File: src/rtl/seq_restoring_divider_pkg.sv
// Shared types and default widths for the sequential restoring divider.
package seq_restoring_divider_pkg;

  localparam int DEF_DIVIDEND_W = 50;
  localparam int DEF_DIVISOR_W  = 34;

  typedef enum logic [1:0] {
    IDLE = 2'd0,
    CALC = 2'd1,
    DONE = 2'd2
  } state_t;

  function automatic int cnt_width(input int w);
    return (w > 1) ? $clog2(w) : 1;
  endfunction

endpackage

File: src/rtl/seq_restoring_divider_subtractor.sv
// Unsigned ripple-borrow subtractor: diff = a - b, borrow set when b > a.
module unsigned_ripple_subtractor
  import seq_restoring_divider_pkg::*;
#(
  parameter int W = DEF_DIVISOR_W + 1
) (
  input  logic [W-1:0] a,
  input  logic [W-1:0] b,
  output logic [W-1:0] diff,
  output logic         borrow
);

  logic [W:0] chain;

  always_comb begin
    chain = '0;
    diff  = '0;
    for (int i = 0; i < W; i++) begin
      diff[i]      = a[i] ^ b[i] ^ chain[i];
      chain[i + 1] = (~a[i] & b[i]) | (~(a[i] ^ b[i]) & chain[i]);
    end
  end

  assign borrow = chain[W];

endmodule

File: src/rtl/seq_restoring_divider.sv
// Multi-cycle unsigned restoring divider, one quotient bit per cycle,
// valid/ready handshake on both the operand and the result side.
module seq_restoring_divider
  import seq_restoring_divider_pkg::*;
#(
  parameter int DIVIDEND_W = DEF_DIVIDEND_W,
  parameter int DIVISOR_W  = DEF_DIVISOR_W
) (
  input  logic                  clk,
  input  logic                  rst_n,
  input  logic                  in_valid,
  output logic                  in_ready,
  input  logic [DIVIDEND_W-1:0] dividend,
  input  logic [DIVISOR_W-1:0]  divisor,
  output logic                  out_valid,
  input  logic                  out_ready,
  output logic [DIVIDEND_W-1:0] quotient,
  output logic [DIVISOR_W-1:0]  remainder,
  output logic                  div_by_zero
);

  localparam int               CNT_W    = cnt_width(DIVIDEND_W);
  localparam logic [CNT_W-1:0] CNT_LAST = CNT_W'(DIVIDEND_W - 1);

  state_t state, state_nxt;

  logic [CNT_W-1:0]      count;
  logic [DIVIDEND_W-1:0] shreg;    // dividend bits leave at the MSB, quotient bits enter at the LSB
  logic [DIVISOR_W:0]    rem_r;
  logic [DIVISOR_W-1:0]  div_r;

  logic [DIVISOR_W:0] trial;
  logic [DIVISOR_W:0] diff;
  logic [DIVISOR_W:0] rem_nxt;
  logic               borrow;
  logic               qbit;
  logic               accept;
  logic               last;
  logic               retire;
  logic               zero_div;
  logic               r_msb_unused;

  // The top bit of R is provably zero after every step, so only the low bits feed the trial.
  assign trial        = {rem_r[DIVISOR_W-1:0], shreg[DIVIDEND_W-1]};
  assign r_msb_unused = rem_r[DIVISOR_W];
  assign zero_div     = (divisor == '0);

  unsigned_ripple_subtractor #(
    .W(DIVISOR_W + 1)
  ) u_sub (
    .a      (trial),
    .b      ({1'b0, div_r}),
    .diff   (diff),
    .borrow (borrow)
  );

  assign qbit    = ~borrow;
  assign rem_nxt = borrow ? trial : diff;

  always_ff @(posedge clk or negedge rst_n) begin
    if (!rst_n) state <= IDLE;
    else        state <= state_nxt;
  end

  always_comb begin
    state_nxt = state;
    in_ready  = 1'b0;
    out_valid = 1'b0;
    accept    = 1'b0;
    last      = 1'b0;
    retire    = 1'b0;
    case (state)
      IDLE: begin
        in_ready = 1'b1;
        accept   = in_valid;
        if (in_valid) state_nxt = zero_div ? DONE : CALC;
      end
      CALC: begin
        last = (count == '0);
        if (last) state_nxt = DONE;
      end
      DONE: begin
        out_valid = 1'b1;
        retire    = out_ready;
        if (out_ready) state_nxt = IDLE;
      end
      default: state_nxt = IDLE;
    endcase
  end

  // Control and result registers: cleared by reset, results only change when a new one lands.
  always_ff @(posedge clk or negedge rst_n) begin
    if (!rst_n) begin
      count       <= '0;
      quotient    <= '0;
      remainder   <= '0;
      div_by_zero <= 1'b0;
    end else if (accept) begin
      count <= CNT_LAST;
      if (zero_div) begin
        quotient    <= '1;
        remainder   <= '0;
        div_by_zero <= 1'b1;
      end
    end else if (state == CALC) begin
      if (last) begin
        quotient    <= {shreg[DIVIDEND_W-2:0], qbit};
        remainder   <= rem_nxt[DIVISOR_W-1:0];
        div_by_zero <= 1'b0;
      end else begin
        count <= count - 1'b1;
      end
    end
  end

  // Working datapath: always loaded on accept before use, so no reset needed.
  always_ff @(posedge clk) begin
    if (accept) begin
      shreg <= dividend;
      div_r <= divisor;
      rem_r <= '0;
    end else if (state == CALC) begin
      shreg <= {shreg[DIVIDEND_W-2:0], qbit};
      rem_r <= rem_nxt;
    end
  end

endmodule

File: config.mk
export PLATFORM = asap7
export DESIGN_NAME = seq_restoring_divider
export DESIGN_NICKNAME = d
export VERILOG_FILES = /design/src/rtl/seq_restoring_divider_pkg.sv /design/src/rtl/seq_restoring_divider_subtractor.sv /design/src/rtl/seq_restoring_divider.sv
export SDC_FILE = /design/constraint.sdc
export NUM_CORES = 1
export LEC_CHECK = 0
export ABC_AREA = 1
export BUFFER_PORTS_ARGS = -buffer_cell BUFx2_ASAP7_75t_R
export CAP_MARGIN = 20
export CORE_MARGIN = 1
export CORE_UTILIZATION = 55
export CORNER = WC
export CTS_CLUSTER_DIAMETER = 50
export DETAILED_ROUTE_END_ITERATION = 7
export GPL_TIMING_DRIVEN = 0
export HOLD_SLACK_MARGIN = 5.0
export PLACE_DENSITY = 0.78
export SETUP_SLACK_MARGIN = 30.0
export SYNTH_ARGS = -nofsm -noshare
export SYNTH_HDL_FRONTEND = slang
export SYNTH_SLANG_ARGS = --single-unit
File: constraint.sdc
# times in ps, capacitances in fF
create_clock -name clk -period 5920 [get_ports clk]
set_clock_uncertainty 20 [all_clocks]
set_input_delay 1184 -clock clk [delete_from_list [all_inputs] [get_ports clk]]
set_output_delay 1184 -clock clk [all_outputs]
set_load 0.5 [all_outputs]
==> summary.md, run 1 <==
| Metric | Value |
|---|---|
| Critical path class | reg2reg |
| Compound-Gate Fraction of Synth Area | 24.6% |
| Die extent in x | 18.8 um |
| I/O pin count | 175 |
| Deepest clock path buffer count | 3 |
| Final worst path period need | 2543 ps |
| Placer Congestion | 0.551 |
| Fmax | 393 MHz |
| Outcome | complete, no violations |
| Worst setup EP type | flop |
| Max Cap Viol | 0 |
| Fin crit share | 43.0% |
| Clock sink count | 211 |
| Synth Register Bits | between 200 and 250 |
| Post-route setup TNS | 0 ps |
| Mean Syn Cell Area | 0.143 um^2 |
| Slowest CP cell | DFFHQNx1 |
| Req. time, crit path | 6030 ps |
| Crit path launch type | flop |
| Netlist cell types | 35 |
| H-tree depth | 1 |
| Fin nets | 1,505 |
| Peak VDD IR | 0.455 mV |
| Initial core utilization | between 50% and 60% |
| Sequential cell area fraction in the yosys report | ~45% |
| YS warnings | 1 |
| Hold_ws | 55.5 ps |
| Slew HR | 63.3% |
| Worst EP arrival | 2653 ps |
| Critical Path Max Stage Delay | 75 ps |
| Power Density | 1160 nW/um^2 |
| Resized Gates After CTS | 0 |
| Netlist area before placement | 156 um^2 |
| Antenna cells | 0 |
| FILL cells | roughly 1,500 |
| Hold Crit Class | reg2reg |
| Die Ht | 18.8 um |
| Via-to-Cell Ratio | ~6.6 |
| Setup bufs post-CTS | 0 |
| Most frequent cells in the layout | BUFx2, INVx1, DFFHQNx1, AND2x2 |
| Detail Route Antenna Nets | 0 |
| DR WL/cell | 1.92 um |
| Max Slew Vio Count | 0 |
| Final setup violation count | 0 |
| Drt first pass iters | 4 |
| Post-CTS Hold Fix Bufs | 0 |
| Die ar. | 355 um^2 |
| Vias in the first global route | 9,775 |
| Leading cell type in the layout, fill and taps excluded | BUFx2 |
| Core area | 281 um^2 |
| CTS Root Cell | BUFx4 |
| Slew @ Worst Pin | 117 ps |
| Reg clk slew, reported paths | 22 ps |
| Vias | between 10,000 and 15,000 |
| Design Area, Final | 184 um^2 |
| Grt total ovfl | 0 |
| Area share of and/or/nand/nor cells after synthesis | ~16% |
| Routed wire length | 2930 um |
| Largest net degree at the start of global routing | 39 |
| Num CTS Buffers | 26 |
| Gr usage total | 10.1% |
| Rows | 62 |
| Post-placement cell area | between 150 and 200 um^2 |
| Worst-Skew Late Latency | 142 ps |
| Port bufs | about 170 |
| Leak | 2010 nW |
| Unrepaired setup endpoints after global routing | no |
| DP HPWL | 2300 um |
| DRC | 0 |
| Share of cells above drive strength 1 | 38.2% |
| Post-synthesis adder-cell area fraction | 4.32% |
| Largest family of logic cells by synthesized area | compound AO/OA/AOI/OAI gates |
| Mapped Cells | roughly 1,100 |
| Global-route wire length before repair | 4810 um |
| Area grow syn2layout | 17.8% |
| First DRT Iteration DRCs | 138 |
| Critical-path maximum fanout | 10 |
| CTS tree | done |
| Hold Vio Cnt, Final | 0 |
| Xor and xnor fraction of the mapped netlist area | 0.514% |
## worst max-delay path, delay by kind of cell, from the launching register on
kind	cells	cell delay, ps
adders and majority gates	33	1182
buffers and inverters	35	1069
DFF	1	74
AOI/OAI and AO/OA	2	71
and+or+nand+nor	3	108
## per-stage QoR
step                instances  setup slack, ps  total power, mW  util [%]
floorplan                1180             3568            0.168         -
global placement         1478             3408            0.184      62.7
detailed placement       1480             3375            0.186      63.0
CTS                      1528             3360            0.214      65.4
global route             1528             3239            0.221      65.4
finish                   1528             3377            0.212      65.4
## power by group
group          internal [mW]  total, mW  switching, mW
logic                 0.0559      0.113         0.0560
clock network         0.0164     0.0279         0.0113
registers             0.0607     0.0714         0.0101
## state kept, by name (all words and copies together), names as in the netlist
name,count
div_r,34
div_by_zero,1
count,6
quotient,50
shreg,50
state,2
remainder,34
rem_r,34
## final timing paths
check	from	end	slack, ps	depth (start not counted)
setup / recovery	shreg[49]	remainder[5]	3377	73
hold / removal	shreg[44]	shreg[44]	56	1
setup reg to reg	shreg[49]	remainder[5]	3377	73
hold reg to reg	shreg[44]	shreg[44]	56	1
max in group asynchronous	rst_n	quotient[1]	4721	2
min in group asynchronous	rst_n	quotient[34]	1040	1
## Yosys cell counts
library cell | n | area share (%)
NAND3x2 | 2 | 0.37
AND2x2 | 103 | 5.8
INVx1 | 187 | 5.2
NAND3x1 | 2 | 0.21
OAI22x1 | 49 | 4.6
NOR2x1 | 32 | 1.8
AOI21x1 | 55 | 4.1
INVx2 | 1 | 0.037
AO21x1 | 41 | 2.3
NOR3x2 | 1 | 0.19
OR3x1 | 4 | 0.22
NOR2x2 | 3 | 0.28
AND4x2 | 1 | 0.075
XOR2x2 | 4 | 0.41
BUFx12f | 6 | 1.0
AND2x4 | 2 | 0.19
INVx5 | 1 | 0.065
OA211x2 | 5 | 0.37
NAND2x1 | 38 | 2.1
FAx1 | 33 | 4.3
DFFASRHQNx1 | 93 | 23
OAI21x1 | 89 | 6.7
INVx3 | 3 | 0.14
DFFHQNx1 | 118 | 22
TIEHIx1 | 1 | 0.028
BUFx3 | 16 | 0.90
OA22x2 | 30 | 2.8
BUFx6f | 10 | 0.93
AND3x1 | 33 | 1.9
OR2x2 | 1 | 0.056
BUFx2 | 36 | 1.7
BUFx5 | 1 | 0.075
XNOR2x2 | 1 | 0.10
NAND2x2 | 29 | 2.7
OA21x2 | 57 | 3.7
## layout make-up
| type | instances | area, um^2 | share of cell area, % |
|---|---|---|---|
| multi-input cells | 615 | 70.6 | 38.4 |
| flip-flops and latches | 211 | 69.7 | 37.9 |
| repair buffers | 176 | 13.4 | 7.27 |
| inverters | 192 | 8.56 | 4.66 |
| plain buffers | 69 | 7.17 | 3.90 |
| clock buffers | 48 | 6.82 | 3.71 |
| tie cells | 93 | 4.07 | 2.21 |
| well taps | 124 | 3.62 | 1.97 |
## routing by layer
layer  up-vias  routed length [um]  share of wire [%]  track usage [%]
M7           -                   0                  0                0
M6           0                   0                  0                0
M5           0                 106                3.6             2.40
M4         117                 272                9.3             2.20
M3         551                1470                 50             21.1
M2        5514                1090                 37             23.6
M1        3904                   -                  -                -
## cells by family after synthesis
kind of cell             count (synthesis)
AO/OA/AOI/OAI                          326
buffers and inverters                  261
AND/OR/NAND/NOR                        251
flip-flops                             211
adder cells (fa/ha/maj)                 33
XOR/XNOR                                 5
other                                    1
Note: power is estimated with default switching activity, not from simulation.
==> run 2: changes to the inputs <==
- CORE_UTILIZATION: 55 -> 53
- PLACE_DENSITY: 0.78 -> 0.79
- clock period: 5920 -> 2110 ps (I/O delays scaled with it)
==> summary.md, run 2 (synthesized netlist as in run 1, its figures left out) <==
| Metric | Value |
|---|---|
| Reg clk slew, reported paths | 23 ps |
| Num CTS Buffers | 27 |
| Worst setup EP type | flop |
| Biggest registers after layout | quotient: 50 flops, shreg: 50 flops |
| Core area | 291 um^2 |
| Area of the multi-input gates | between 70 and 80 um^2 |
| Drt first pass iters | 5 |
| H-tree depth | 1 |
| Slew @ Worst Pin | 118 ps |
| CTS tree | done |
| I/O pin count | 175 |
| Detail Route Antenna Nets | 0 |
| Clock share of power | 12.2% |
| Rows | 63 |
| Vias | 10,200 |
| Switching Share | between 30% and 40% |
| R2r endpoint | remainder[12] |
| Die ar. | between 300 and 400 um^2 |
| Worst setup margin | -327 ps |
| Wire length on M4 | 330 um |
| Outcome | finished, violations left |
| Critical Path Max Stage Delay | 81 ps |
| Gr usage total | between 10% and 20% |
| Hold Crit Class | reg2reg |
| Internal | 0.380 mW |
| Unrepaired setup endpoints after global routing | yes |
| Power Density | 3260 nW/um^2 |
| Routed wire length | 3020 um |
| Critical Path Sink | remainder[12] |
| Final setup violation count | 70 |
| Slowest CP cell | DFFHQNx1 |
| Failing checks | setup timing |
| Leading cell type in the layout, fill and taps excluded | BUFx2 |
| R2r worst-path depth | 72 |
| Slew HR | 63.3% |
| Leak | 2060 nW |
| DR WL/cell | a little under 2 um |
| CP startpoint | shreg[49] |
| Peak VDD IR | roughly 1.1 mV |
| Critical R2R Launch | shreg[49] |
| Clock sink count | ~210 |
| Vias in the first global route | 9,777 |
| Placer Congestion | 0.553 |
| Fmax | 410 MHz |
| Port bufs | about 170 |
| Worst path most repeated cell | FAx1 |
| Post-placement cell area | 177 um^2 |
| Worst-Skew Late Latency | 143 ps |
| Post-CTS Hold Fix Bufs | 0 |
| Req. time, crit path | approximately 2200 ps |
| DRC | 0 |
| FILL cells | about 1,500 |
| Grt total ovfl | 0 |
| Final worst path period need | 2437 ps |
| Hold Vio Cnt, Final | 0 |
| Crit path launch type | flop |
| Largest net degree at the start of global routing | 39 |
| Fin nets | between 1,500 and 2,000 |
| Most frequent cells in the layout | BUFx2, INVx1, DFFHQNx1, AND2x2 |
| Worst slack at placement | -375 ps |
| Design Area, Final | between 150 and 200 um^2 |
| Worst EP arrival | approximately 2500 ps |
| Comb pwr share | a little over half |
| CTS Root Cell | BUFx4 |
| Area grow syn2layout | 19.0% |
| Share of cells above drive strength 1 | 39.1% |
| Via-to-Cell Ratio | 6.61 |
| Antenna cells | 0 |
| Sequential cell area | 69.7 um^2 |
| NetSw | 0.223 mW |
| Critical-path maximum fanout | 5 |
| Max Cap Viol | 0 |
| Global-route wire length before repair | 4820 um |
| Reg2reg setup slack | -327 ps |
| Wl on M2 | 1090 um |
| Initial core utilization | 53.6% |
| DP HPWL | 2330 um |
| Max Slew Vio Count | 0 |
| Die Ht | between 15 and 20 um |
| Critical path class | reg2reg |
| First DRT Iteration DRCs | 180 |
| Detailed-routed wire length on M3 | 1490 um |
| Hold_ws | 55.3 ps |
| Die extent in x | 19.2 um |
| Fin crit share | 115% |
| Deepest clock path buffer count | 3 |
| Flop pwr share | 32.9% |
## run 2: cell count changes in the layout (fill, tap and decap cells not counted), moves of 3 or more
| cell | delta |
|---|---|
| BUFx6f | +7 |
| NOR2x1 | -3 |
| BUFx3 | +6 |
| NOR2x2 | +3 |
| BUFx8 | -3 |
## run 2: routing by layer
layer / global-route usage [%] / vias up / part of all wire [%]
M3: 21.0 / 560 / 49
M5: 2.68 / 0 / 3.8
M7: 0 / - / 0
M6: 0 / 0 / 0
M2: 22.6 / 5570 / 36
M1: - / 3928 / -
M4: 2.67 / 128 / 11
## run 2: what timing repair did
action,in CTS,in global routing
gates resized for setup,23,4
gates cloned,2,0
setup buffers,8,1
pin swaps,13,5
setup endpoints to repair,70,70
## run 2: final cells by class
cell class | count | share of cell area, %
Clock inverter | 1 | 0.0628
Tie cell | 93 | 2.19
Multi-Input combinational cell | 615 | 38.2
Inverter | 192 | 4.64
Tap cell | 126 | 1.98
Timing Repair Buffer | 187 | 7.89
Clock buffer | 48 | 3.37
Buffer | 69 | 4.16
Sequential cell | 211 | 37.5
## run 2: critical path, delay by kind of cell (launching register included)
family | cells | cell delay, ps
fa+ha+maj | 33 | 1165
simple gates | 3 | 123
flops | 1 | 81
buf+inv | 34 | 953
compound gates | 2 | 54
## run 2: worst min-delay path by stage
stage	start	end	slack, ps	cells after the start
6_report	shreg[24]	shreg[24]	55	1
5_1_grt	shreg[24]	shreg[24]	57	1
4_1_cts	shreg[14]	shreg[14]	56	1
3_5_place_dp	shreg[14]	shreg[14]	56	1
3_3_place_gp	shreg[4]	shreg[4]	54	1
2_1_floorplan	shreg[47]	shreg[47]	53	1
## run 2: per-stage QoR
stage	power, mW	TNS [ps]	util [%]	std cells
4_1_cts	0.605	-23207	63.6	1541
2_1_floorplan	0.471	-13595	-	1180
5_1_grt	0.629	-31192	63.7	1542
6_report	0.605	-21398	63.7	1542
3_5_place_dp	0.520	-24761	60.9	1482
3_3_place_gp	0.515	-23485	60.6	1480
## run 2: power groups by stage
stage	combinational, mW	sequential, mW	clock (mW)
5_1_grt	0.349	0.202	0.0780
4_1_cts	0.330	0.199	0.0749
3_5_place_dp	0.318	0.202	0
2_1_floorplan	0.272	0.199	0
3_3_place_gp	0.314	0.202	0
6_report	0.332	0.199	0.0739
==> run 3: changes to the inputs <==
- ABC_AREA: 1 -> not set
- CORE_UTILIZATION: 53 -> 52
- PLACE_DENSITY: 0.79 -> 0.78
==> summary.md, run 3 <==
| Metric | Value |
|---|---|
| Outcome | finished, violations left |
| Failing checks | setup timing |
| Post-CTS Hold Fix Bufs | 0 |
| Worst setup EP type | flop |
| Top Usage Layer GRT | M2 |
| Mapped Cells | 1,031 |
| Area grow syn2layout | 21.6% |
| Critical-path maximum fanout | 10 |
| Fin nets | 1,462 |
| Vias | 10,000 |
| Die Ht | ~19 um |
| Final worst path period need | 2452 ps |
| Drt first pass iters | 4 |
| Clock sink count | 211 |
| Deepest clock path buffer count | 3 |
| Netlist area before placement | 144 um^2 |
| Biggest registers after layout | quotient: 50 flops, shreg: 50 flops |
| Antenna cells | 0 |
| Post-placement cell area | 165 um^2 |
| Gr usage total | roughly a tenth |
| Synth top area cells | DFFASRHQNx1, DFFHQNx1, AO21x1 |
| Worst path most repeated cell | FAx1 |
| Rows | 61 |
| Worst EP arrival | between 2000 and 3000 ps |
| I/O pin count | 175 |
| Final setup violation count | 70 |
| Crit path launch type | flop |
| Critical Path Sink | rem_r[27] |
| Leading cell type in the layout, fill and taps excluded | BUFx2 |
| R2r endpoint | rem_r[27] |
| Die extent in x | 18.6 um |
| Most frequent cells in the layout | BUFx2, INVx1, AO21x1, DFFHQNx1 |
| Hold_ws | 49.3 ps |
| Max Slew Vio Count | 0 |
| Fin crit share | 116% |
| CTS Root Cell | BUFx4 |
| Req. time, crit path | 2221 ps |
| Num CTS Buffers | 26 |
| Critical path class | reg2reg |
| M2 usage | 25.2% |
| Die ar. | 348 um^2 |
| Slew HR | a little over three fifths |
| Slowest CP cell | DFFHQNx1 |
| Core area | 273 um^2 |
| Port bufs | 174 |
| Worst setup margin | -342 ps |
| DRC | 0 |
| CP startpoint | shreg[49] |
| Leak | 1850 nW |
| Area share of and/or/nand/nor cells after synthesis | under 10% |
| Power Density | between 3000 and 4000 nW/um^2 |
| DR WL/cell | 2.00 um |
| Post-synth top flop | DFFHQNx1 |
| Initial core utilization | 52.8% |
| Hold Crit Class | reg2reg |
| Async SR Flop Fraction | 44.1% |
| Grt M4 use | 2.75% |
| Critical Path Max Stage Delay | ~86 ps |
| Overall Power | 0.619 mW |
| Max Cap Viol | 0 |
| Detail Route Antenna Nets | 0 |
| H-tree depth | 1 |
| Global-route wire length before repair | around 4700 um |
| Final core occ | 64.2% |
| DP HPWL | 2220 um |
| Top cell type by total area after synthesis | DFFASRHQNx1 |
| Peak VDD IR | 1.61 mV |
| Reg clk slew, reported paths | 25 ps |
| First DRT Iteration DRCs | around 260 |
| Count leader, synth | INVx1 |
| Synth Register Bits | between 200 and 250 |
| Design Area, Final | approximately 180 um^2 |
| YS warnings | 1 |
| Post-route setup TNS | -22,836 ps |
| Reg2reg setup slack | -342 ps |
| Vias in the first global route | between 9,000 and 10,000 |
| Slew @ Worst Pin | roughly 120 ps |
| Fmax | 408 MHz |
| Global-route M3 utilization | 20.6% |
| CTS tree | done |
| Mean Syn Cell Area | 0.140 um^2 |
| Routed wire length | 2960 um |
| Grt total ovfl | 0 |
| R2r worst-path depth | 72 |
| Post-synthesis adder-cell area fraction | 4.68% |
| Sequential cell area fraction in the yosys report | 48.4% |
| Xor and xnor fraction of the mapped netlist area | less than 1% |
| Worst-Skew Late Latency | 143 ps |
| Most frequent cells after synthesis | INVx1, AO21x1, DFFHQNx1, DFFASRHQNx1, BUFx2 |
| Synth top area share | 24.5% |
| Compound-Gate Fraction of Synth Area | a little over a quarter |
| Via-to-Cell Ratio | slightly below 7 |
| Share of cells above drive strength 1 | 34.2% |
| Netlist cell types | 35 |
| Hold Vio Cnt, Final | 0 |
| Unrepaired setup endpoints after global routing | yes |
| Critical R2R Launch | shreg[49] |
| Largest net degree at the start of global routing | 40 |
| Placer Congestion | 0.550 |
| Largest family of logic cells by synthesized area | compound AO/OA/AOI/OAI gates |
-- run 3: cell families (layout without fill, tap and decap cells) --
kind of cell,Yosys count,in the layout
AO/OA/AOI/OAI,349,349
XOR/XNOR,1,1
adder cells (fa/ha/maj),33,33
buffers and inverters,294,532
flip-flops,211,211
other,1,93
AND/OR/NAND/NOR,142,142
-- run 3: critical path: cells and delay by family (launching register included) --
family	cells	cell delay [ps]
and+or+nand+nor	3	96
AOI/OAI and AO/OA	2	91
DFF	1	86
buffers and inverters	34	979
adders and majority gates	33	1160
-- run 3: power by group --
group          internal [mW]  leakage, nW  switching (mW)
Combinational          0.181         1100           0.143
Sequential             0.176          613          0.0343
Clock                 0.0503          135          0.0328
-- run 3: routing by layer --
metal  wire length, um  vias to the layer above
M7                   0                        -
M1                   -                     3834
M2                1100                     5415
M5                 105                        0
M3                1380                      641
M6                   0                        0
M4                 369                      110
-- run 3: what timing repair did --
item | in CTS | in global routing
gates cloned | 2 | 1
setup endpoints to repair | 70 | 70
setup buffers | 9 | 2
gates resized for setup | 29 | 2
pin swaps | 5 | 5
-- run 3: per-stage QoR --
step,instances,setup WS (ps)
6_report,1483,-342
5_1_grt,1483,-489
4_1_cts,1480,-355
3_5_place_dp,1421,-375
3_3_place_gp,1419,-364
2_1_floorplan,1123,-238
-- run 3: cell type report --
| type | count | area [um^2] |
|---|---|---|
| Clock inverter | 1 | 0.0729 |
| Tap cell | 122 | 3.56 |
| Tie cell | 93 | 4.07 |
| Buffer | 90 | 7.99 |
| Clock buffer | 47 | 7.23 |
| Inverter | 204 | 8.94 |
| Multi-Input combinational cell | 525 | 58.4 |
| Fill cell | 1383 | 97.8 |
| Sequential cell | 211 | 69.7 |
| Timing Repair Buffer | 190 | 15.3 |
-- run 3: worst min-delay path by stage --
| stage | startpoint | endpoint | slack (ps) | cells past startpoint |
|---|---|---|---|---|
| finish | shreg[1] | quotient[2] | 49 | 1 |
| global route | shreg[31] | quotient[32] | 52 | 1 |
| CTS | shreg[1] | quotient[2] | 50 | 1 |
| detailed placement | shreg[9] | quotient[10] | 55 | 1 |
| global placement | shreg[39] | quotient[40] | 55 | 1 |
| floorplan | shreg[28] | quotient[29] | 53 | 1 |
